**config.mk**
```make
export PLATFORM = ihp-sg13g2
export DESIGN_NAME = stream_addr_sequencer
export DESIGN_NICKNAME = d
export VERILOG_FILES = /design/src/rtl/softmax_pkg.sv /design/src/rtl/valid_delay_line.sv /design/src/rtl/stream_addr_sequencer.sv
export SDC_FILE = /design/constraint.sdc
export NUM_CORES = 1
export LEC_CHECK = 0
export ABC_AREA = 1
export BUFFER_PORTS_ARGS = -buffer_cell sg13g2_buf_4
export CORE_AREA = 35 35 113 116
export DETAILED_ROUTE_END_ITERATION = 7
export DIE_AREA = 0 0 148 151
export HOLD_SLACK_MARGIN = 0.12
export PLACE_DENSITY = 0.79
export SLEW_MARGIN = 15
export SYNTH_ARGS = -nofsm -noshare
export SYNTH_HDL_FRONTEND = slang
export SYNTH_SLANG_ARGS = --single-unit
```
**constraint.sdc**
```tcl
create_clock -name clk -period 1.3 [get_ports clk]
set_clock_uncertainty 0.05 [all_clocks]
set_input_delay 0 -clock clk [delete_from_list [all_inputs] [get_ports clk]]
set_output_delay 0 -clock clk [all_outputs]
set_load 0.03 [all_outputs]
```
**src/rtl/softmax_pkg.sv**
```systemverilog
// Shared constants and state encoding for the softmax
// stage sequencers.
package softmax_pkg;

  localparam int SM_ADDR_WIDTH   = 10;
  localparam int SM_TOTAL_VALUES = 5;

  localparam int EXPO_LATENCY  = 8;
  localparam int RECI_LATENCY  = 12;
  localparam int MULTI_LATENCY = 3;

  typedef enum logic [1:0] {
    IDLE   = 2'd0,
    ISSUE  = 2'd1,
    DRAIN  = 2'd2,
    FINISH = 2'd3
  } seq_state_e;

endpackage

```
**src/rtl/valid_delay_line.sv**
```systemverilog
// DEPTH-cycle valid shift register; pre_o exposes the value
// that valid_o will take after the next clock edge.
module valid_delay_line #(
  parameter int DEPTH = 8
) (
  input  logic clk,
  input  logic rst,
  input  logic clr_i,
  input  logic valid_i,
  output logic valid_o,
  output logic pre_o
);

  logic [DEPTH-1:0] sr_q;
  logic [DEPTH-1:0] sr_d;

  generate
    if (DEPTH == 1) begin : g_one
      assign sr_d = valid_i;
    end else begin : g_shift
      assign sr_d = {sr_q[DEPTH-2:0], valid_i};
    end
  endgenerate

  always_ff @(posedge clk or posedge rst) begin
    if (rst) begin
      sr_q <= '0;
    end else if (clr_i) begin
      sr_q <= '0;
    end else begin
      sr_q <= sr_d;
    end
  end

  assign valid_o = sr_q[DEPTH-1];
  assign pre_o   = sr_d[DEPTH-1] & ~clr_i;

endmodule

```
**src/rtl/stream_addr_sequencer.sv**
```systemverilog
// Per-stage read/write address sequencer wrapped around a
// fixed-latency arithmetic core.
module stream_addr_sequencer
  import softmax_pkg::*;
#(
  parameter int TOTAL_VALUES = SM_TOTAL_VALUES,
  parameter int ADDR_WIDTH   = SM_ADDR_WIDTH,
  parameter int LATENCY      = EXPO_LATENCY
) (
  input  logic                  clk,
  input  logic                  rst,
  input  logic                  start,
  input  logic                  abort,
  output logic                  rd_en,
  output logic [ADDR_WIDTH-1:0] rd_addr,
  output logic                  wr_en,
  output logic [ADDR_WIDTH-1:0] wr_addr,
  output logic                  lat_cnt_done,
  output logic                  done,
  output logic                  busy
);

  localparam logic [ADDR_WIDTH-1:0] LAST =
    ADDR_WIDTH'(TOTAL_VALUES - 1);
  localparam logic [ADDR_WIDTH-1:0] ONE =
    ADDR_WIDTH'(1);

  seq_state_e            state_q;
  logic                  rd_en_q;
  logic [ADDR_WIDTH-1:0] rd_addr_q;
  logic [ADDR_WIDTH-1:0] wr_addr_q;
  logic                  lat_q;
  logic                  done_q;
  logic                  busy_q;
  logic                  wr_en_w;
  logic                  pre_w;

  // wr_en is the delay-line tap itself, so it stays a flop output
  valid_delay_line #(
    .DEPTH (LATENCY)
  ) u_dly (
    .clk     (clk),
    .rst     (rst),
    .clr_i   (abort),
    .valid_i (rd_en_q),
    .valid_o (wr_en_w),
    .pre_o   (pre_w)
  );

  always_ff @(posedge clk or posedge rst) begin
    if (rst) begin
      state_q   <= IDLE;
      rd_en_q   <= 1'b0;
      rd_addr_q <= '0;
      wr_addr_q <= '0;
      lat_q     <= 1'b0;
      done_q    <= 1'b0;
      busy_q    <= 1'b0;
    end else if (abort) begin
      state_q   <= IDLE;
      rd_en_q   <= 1'b0;
      rd_addr_q <= '0;
      wr_addr_q <= '0;
      lat_q     <= 1'b0;
      done_q    <= 1'b0;
      busy_q    <= 1'b0;
    end else begin
      if (wr_en_w) wr_addr_q <= wr_addr_q + ONE;
      // set a cycle early so the level lines up with first wr_en
      if (pre_w) lat_q <= 1'b1;
      unique case (state_q)
        IDLE: begin
          if (start) begin
            state_q   <= ISSUE;
            rd_en_q   <= 1'b1;
            rd_addr_q <= '0;
            wr_addr_q <= '0;
            lat_q     <= 1'b0;
            busy_q    <= 1'b1;
          end
        end
        ISSUE: begin
          if (rd_addr_q == LAST) begin
            state_q <= DRAIN;
            rd_en_q <= 1'b0;
          end else begin
            rd_addr_q <= rd_addr_q + ONE;
          end
        end
        DRAIN: begin
          if (wr_en_w && wr_addr_q == LAST) begin
            state_q <= FINISH;
            done_q  <= 1'b1;
          end
        end
        FINISH: begin
          state_q <= IDLE;
          done_q  <= 1'b0;
          busy_q  <= 1'b0;
        end
        default: state_q <= IDLE;
      endcase
    end
  end

  assign rd_en        = rd_en_q;
  assign rd_addr      = rd_addr_q;
  assign wr_en        = wr_en_w;
  assign wr_addr      = wr_addr_q;
  assign lat_cnt_done = lat_q;
  assign done         = done_q;
  assign busy         = busy_q;

endmodule

```
==> results.py, run 1 <==
metrics = {
    "run_status": {
        "outcome": "finished, final reports clean",
    },
    "route": {
        "wl_metal3_mm": 2.51,
        "antenna_violating_nets_post_route": 0,
        "post-route-drc-count": 0,
        "metal4WireLength_um": 78,
        "routedWlPerCell_um": 22.5,
        "detail_route.iter0.violations": 59,
        "post_drt_via_cell_ratio": 5.44,
        "routedLengthmetal2_mm": 2.67,
        "postRouteWirelength_mm": 5.25,
        "vias": 1267,
        "drt_first_pass_iters": 4,
        "highest-signal-layer": "Metal4",
    },
    "cts": {
        "clock_pin_transition_on_the_worst_setup_and_hold_timing_paths_ns": 0.04,
        "cts_h_tree_lvls": 3,
        "later_pin_clock_latency_in_the_skew_report_ns": 0.22,
        "library_cell_used_as_clock_root_buffer": "sg13g2_buf_4",
        "numCtsBuffers": 9,
        "numClockSinks": 34,
        "cts.path.max_buffers": 2,
        "cts_tree": "built",
    },
    "global_route": {
        "globalRouteTotalUtil_pct": 3.37,
        "grt_remaining_overflow": 0,
        "vias_in_the_first_global_route": 1308,
        "maximum_number_of_pins_on_one_net_before_global_route_repair": 9,
        "initial_antenna_violation_count": 0,
        "grt_first_pass_wirelength_mm": 8.21,
    },
    "placed_design": {
        "place.detailed.hpwl_mm": 4.08,
        "io_buffers": 28,
        "globalplace.congestion": 0.503,
    },
    "sta": {
        "finalSetupViolations": 0,
        "fanout_violations": 0,
        "hold_viol": 0,
        "fin_hold_ws_ns": 0.209,
        "maxClockFrequency_mhz": 850,
        "final.min_clock_period_ns": 1.18,
        "worst_slew_margin_rel_pct": 91.8,
        "number_of_pins_exceeding_their_max_slew_limit_in_the_final_report": 0,
        "grt_setup_unrepaired": "no",
        "setup_tns_final_ns": 0,
        "period_share_pct": 90.5,
        "worst-slew-pin-transition_ns": 0.205,
    },
    "synth": {
        "post_synth_instance_area_sq_mm": 0.00290,
        "synth.net_count": 179,
        "post_synth_cell_types": 23,
        "synth.avg_cell_area_sq_um": 16.5,
        "seq_area_frac_synth_pct": 57.5,
        "syn_inst": 175,
        "ys.warnings.count": 1,
        "synth_seq_cells": 34,
    },
    "critical_path": {
        "cp_startpoint_kind": "register",
        "reg2reg_depth": 5,
        "crit_required_ns": 1.36,
        "critPathMaxFanout": 4,
        "critical_path.reg2reg.startpoint": "state_q[1]$_DFFE_PP0P_",
        "crit_arrival_ns": 1.23,
        "setup.worst_path.start": "state_q[1]$_DFFE_PP0P_",
        "crit_type": "register to register",
        "end_kind": "register",
    },
    "cells_and_area": {
        "antenna_diode_count": 0,
        "layout.cells.most_common": "sg13g2_buf_4",
        "final.fill_count": 299,
        "layout_common_cells": "sg13g2_buf_4 (37), sg13g2_dfrbpq_1 (34), sg13g2_inv_1 (30)",
        "fin_nets": 233,
        "final_layout_size_suffix_gt1_share_pct": 21.5,
        "synthToLayoutAreaGrowth_pct": 24.3,
    },
    "power": {
        "power.static_leakage_nw": 167,
        "ir_worst_vdd_v": 0.00524,
        "power_density_mw_per_mm2": 714,
    },
    "run": {
        "max_cap_viol_count": 0,
    },
    "floorplan": {
        "count_of_inserted_tapcells": 0,
        "rows": 20,
        "io_pins": 29,
        "fp.dieArea_sq_mm": 0.0223,
        "floorplan.core_area_sq_mm": 0.00588,
        "floorplan.die.width_um": 148,
        "die_y_um": 151,
        "starting_density_of_the_core_pct": 49.3,
    },
    "hold_path": {
        "min_delay_path_depth": 1,
        "timing.hold.worst.start": "u_dly.sr_q[1]$_DFF_PP0_",
        "hold_path.class": "register to register",
    },
}
[repair_timing]
action / CTS / global route
gates resized for setup: 0 / 3
endpoints found under the hold margin: 20 / 0
endpoints found under the setup margin: 0 / 5
setup buffers: 0 / 1
hold buffers: 4 / 0
[layout make-up]
class	instances	area (sq um)	share of cell area [%]
Sequential cell	34	1670	46.3
Multi-Input combinational cell	112	987	27.4
Timing Repair Buffer	44	579	16.1
Inverter	28	205	5.70
Clock buffer	9	131	3.63
Clock inverter	6	32.7	0.907
[synth_stat cells]
cell | instances | area share (%)
sg13g2_dfrbpq_1 | 34 | 58
sg13g2_nand2_1 | 25 | 6.3
sg13g2_inv_1 | 24 | 4.5
sg13g2_nor2_1 | 16 | 4.0
sg13g2_o21ai_1 | 14 | 4.4
sg13g2_nor3_1 | 11 | 3.4
sg13g2_nand3_1 | 10 | 3.1
sg13g2_nor2b_1 | 10 | 3.1
sg13g2_a21oi_1 | 7 | 2.2
sg13g2_nand2b_1 | 6 | 1.9
sg13g2_and2_1 | 2 | 0.63
sg13g2_inv_4 | 2 | 0.75
sg13g2_nand4_1 | 2 | 0.75
sg13g2_nor3_2 | 2 | 1.1
sg13g2_nor4_1 | 2 | 0.75
sg13g2_a21o_1 | 1 | 0.44
sg13g2_buf_16 | 1 | 1.6
sg13g2_inv_16 | 1 | 1.2
sg13g2_inv_8 | 1 | 0.63
sg13g2_nand2_2 | 1 | 0.38
sg13g2_nand3b_1 | 1 | 0.44
sg13g2_nor2_2 | 1 | 0.38
sg13g2_xnor2_1 | 1 | 0.50
[worst max-delay path, cell delays in order (launching register included)]
cell                  delay, ns
sg13g2_dfrbpq_1            0.27
sg13g2_inv_16              0.04
sg13g2_nand2_2             0.06
sg13g2_nor3_1              0.16
sg13g2_dlygate4sd3_1       0.43
sg13g2_nor3_1              0.04
[metal layers]
layer   GRT usage, %  vias to the layer above
Metal1             -                      707
Metal2          7.77                      548
Metal3          5.90                       12
Metal4             0                        0
Metal5             0                        -
[through the flow]
stage	setup slack [ns]	area (sq um)	cells	utilization, %	power, mW
after global placement	0.112	3350	213	57.1	2.05
after CTS	0.0505	3580	232	61.0	2.59
final	0.124	3600	233	61.2	2.57
after floorplan	0.0652	2900	175	-	1.90
after global routing	0.00114	3600	233	61.2	2.67
after detailed placement	0.0804	3350	213	57.1	2.05
[power by group]
group	total, mW	switching (mW)	internal, mW
Clock	0.522	0.254	0.267
Combinational	0.427	0.251	0.176
Sequential	1.62	0.0626	1.56
[logic make-up (layout without fill, tap and decap cells)]
group | after synthesis | in the layout | share of synthesized area, %
xor+xnor | 1 | 1 | 0.501
flops | 34 | 34 | 57.5
compound gates | 22 | 22 | 7.02
buf+inv | 29 | 87 | 8.65
simple gates | 89 | 89 | 26.3
[sequential cells by signal, indices dropped and copies added, names as in the netlist]
signal and count:
rd_addr 10, wr_addr 10, u_dly.sr_q 8, state_q 2
busy 1, done 1, lat_cnt_done 1, rd_en 1
[path summary, 6_finish.rpt]
check                                          endpoint  slack [ns]
worst max-delay path             state_q[1]$_DFFE_PP0P_        0.12
worst min-delay path            u_dly.sr_q[2]$_DFF_PP0_        0.21
worst max register to register   state_q[1]$_DFFE_PP0P_        0.12
worst min register to register  u_dly.sr_q[2]$_DFF_PP0_        0.21
max in group asynchronous              busy$_DFFE_PP0P_        0.38
min in group asynchronous          wr_addr[7]$_DFF_PP0_        0.48
(Power assumes the default switching activity.)
==> inputs of run 2 (changes only) <==
- CORE_AREA: 35 35 113 116 -> 35 35 122 125
- DIE_AREA: 0 0 148 151 -> 0 0 157 160
- PLACE_DENSITY: 0.79 -> 0.66
==> results.py, run 2 (synthesis results as in run 1) <==
metrics = {
    "run_status": {
        "outcome": "finished, final reports clean",
    },
    "critical_path": {
        "setup.worst_path.start": "state_q[1]$_DFFE_PP0P_",
        "crit_top_cell": "sg13g2_nor3_1",
        "worstPathCellList": "inv_16, nand2_2, nor3_1, dlygate4sd3_1, nor3_1",
        "worst-r2r-setup-slack_ns": 0.09,
        "worst_r2r_endpoint": "state_q[1]$_DFFE_PP0P_",
        "crit_path_slowest_cell": "sg13g2_dlygate4sd3_1",
        "end_kind": "register",
        "crit_required_ns": 1.36,
        "crit_arrival_ns": 1.27,
        "crit_end": "state_q[1]$_DFFE_PP0P_",
        "cp_startpoint_kind": "register",
        "critPathMaxFanout": 4,
        "critical_path_buf_inv_count": 2,
        "crit_type": "register to register",
        "cpPeakStageDelay_ns": 0.44,
        "critical_path_depth": 5,
        "timing.critical_path.max_delay_family": "buffers and inverters",
        "critical_path.reg2reg.startpoint": "state_q[1]$_DFFE_PP0P_",
        "reg2reg_depth": 5,
    },
    "global_route": {
        "grt_first_pass_wirelength_mm": 8.20,
        "initial_antenna_violation_count": 0,
        "grt_remaining_overflow": 0,
        "maximum_number_of_pins_on_one_net_before_global_route_repair": 9,
        "vias_in_the_first_global_route": 1355,
        "globalRouteTotalUtil_pct": 2.99,
    },
    "power": {
        "power_density_mw_per_mm2": 715,
        "cell_internal_pwr_mw": 2.00,
        "ir_worst_vdd_v": 0.00873,
        "p_sw_share_pct": 22.2,
        "clockPowerShare_pct": 20.4,
        "power.static_leakage_nw": 265,
        "seq_power_share_pct": 62.8,
        "pwr-share-comb_pct": 16.8,
        "switchingPower_mw": 0.570,
    },
    "sta": {
        "worst-slew-pin-transition_ns": 0.212,
        "final_critical_path_setup_slack_ns": 0.0890,
        "setup_tns_final_ns": 0,
        "fanout_violations": 0,
        "hold_viol": 0,
        "grt_setup_unrepaired": "no",
        "worst_slew_margin_rel_pct": 91.5,
        "maxClockFrequency_mhz": 826,
        "final.min_clock_period_ns": 1.21,
        "number_of_pins_exceeding_their_max_slew_limit_in_the_final_report": 0,
        "period_share_pct": 93.2,
        "finalSetupViolations": 0,
    },
    "cts": {
        "clock_pin_transition_on_the_worst_setup_and_hold_timing_paths_ns": 0.04,
        "cts.path.max_buffers": 2,
        "cts_h_tree_lvls": 3,
        "numClockSinks": 34,
        "numCtsBuffers": 9,
        "cts_tree": "built",
        "library_cell_used_as_clock_root_buffer": "sg13g2_buf_4",
        "later_pin_clock_latency_in_the_skew_report_ns": 0.23,
    },
    "floorplan": {
        "count_of_inserted_tapcells": 0,
        "starting_density_of_the_core_pct": 38.3,
        "rows": 23,
        "die_y_um": 160,
        "fp.dieArea_sq_mm": 0.0251,
        "io_pins": 29,
        "floorplan.core_area_sq_mm": 0.00755,
        "floorplan.die.width_um": 157,
    },
    "placed_design": {
        "globalplace.congestion": 0.494,
        "io_buffers": 28,
        "place.detailed.hpwl_mm": 4.14,
        "post_placement_worst_setup_slack_ns": 0.0300,
        "dpl.cell_count": 214,
    },
    "cells_and_area": {
        "multiInputGateArea_sq_um": 991,
        "final.fill_count": 466,
        "synthToLayoutAreaGrowth_pct": 24.1,
        "layout.area.seq_sq_mm": 0.00167,
        "stdcell_count": 234,
        "layout.cells.most_common": "sg13g2_buf_4",
        "fin_nets": 234,
        "layout_common_cells": "sg13g2_buf_4 (37), sg13g2_dfrbpq_1 (34), sg13g2_inv_1 (30)",
        "fin_util_pct": 47.6,
        "final_layout_size_suffix_gt1_share_pct": 20.9,
        "antenna_diode_count": 0,
    },
    "route": {
        "routedWlPerCell_um": 22.6,
        "drt_first_pass_iters": 4,
        "post_drt_via_cell_ratio": 5.48,
        "post-route-drc-count": 0,
        "postRouteWirelength_mm": 5.30,
        "detail_route.iter0.violations": 50,
        "antenna_violating_nets_post_route": 0,
        "vias": 1282,
    },
    "run": {
        "max_cap_viol_count": 0,
    },
    "hold_path": {
        "hold_path.class": "register to register",
    },
}
-- run 2: layer usage --
| layer | up-vias | GRT usage [%] | part of all wire [%] | routed length [um] |
|---|---|---|---|---|
| Metal5 | - | 0 | 0 | 0 |
| Metal4 | 0 | 0 | 0.62 | 33 |
| Metal3 | 8 | 5.21 | 49 | 2570 |
| Metal2 | 566 | 6.89 | 51 | 2700 |
| Metal1 | 708 | - | - | - |
-- run 2: power groups by stage --
stage	clock network [mW]	registers, mW	logic [mW]
2_1_floorplan	0	1.68	0.221
3_3_place_gp	0	1.63	0.424
3_5_place_dp	0	1.63	0.425
4_1_cts	0.538	1.61	0.442
5_1_grt	0.578	1.62	0.480
6_report	0.525	1.61	0.431
-- run 2: stage by stage --
step           hold WS [ns]  cell area, sq um  total power, mW
6_report              0.208              3590             2.57
5_1_grt               0.212              3590             2.68
4_1_cts               0.207              3570             2.59
3_5_place_dp          0.199              3350             2.06
3_3_place_gp          0.198              3350             2.05
2_1_floorplan        0.0681              2900             1.90
-- run 2: worst reg2reg max path: stages (launching register included) --
cell	delay (ns)
sg13g2_dfrbpq_1	0.27
sg13g2_inv_16	0.04
sg13g2_nand2_2	0.06
sg13g2_nor3_1	0.18
sg13g2_dlygate4sd3_1	0.44
sg13g2_nor3_1	0.04
-- run 2: worst min path at each step --
stage	from	end	slack, ns	depth (start not counted)
4_1_cts	u_dly.sr_q[3]$_DFF_PP0_	u_dly.sr_q[4]$_DFF_PP0_	0.21	1
2_1_floorplan	abort	u_dly.sr_q[0]$_DFF_PP0_	0.07	2
3_3_place_gp	u_dly.sr_q[3]$_DFF_PP0_	u_dly.sr_q[4]$_DFF_PP0_	0.20	1
5_1_grt	u_dly.sr_q[3]$_DFF_PP0_	u_dly.sr_q[4]$_DFF_PP0_	0.21	1
3_5_place_dp	u_dly.sr_q[3]$_DFF_PP0_	u_dly.sr_q[4]$_DFF_PP0_	0.20	1
6_report	u_dly.sr_q[3]$_DFF_PP0_	u_dly.sr_q[4]$_DFF_PP0_	0.21	1
-- run 2: area by class of cell --
class                   count  share of cell area (%)
flip-flops and latches     34                    46.4
inverters                  28                    5.71
repair buffers             45                    15.8
clock buffers               9                    3.64
multi-input cells         112                    27.6
clock inverters             6                   0.909
-- run 2: what timing repair did --
action / 4_1_cts / 5_1_grt
setup buffers: 0 / 1
endpoints found under the hold margin: 19 / 0
hold buffers: 4 / 0
endpoints found under the setup margin: 0 / 2
resized for setup: 0 / 3
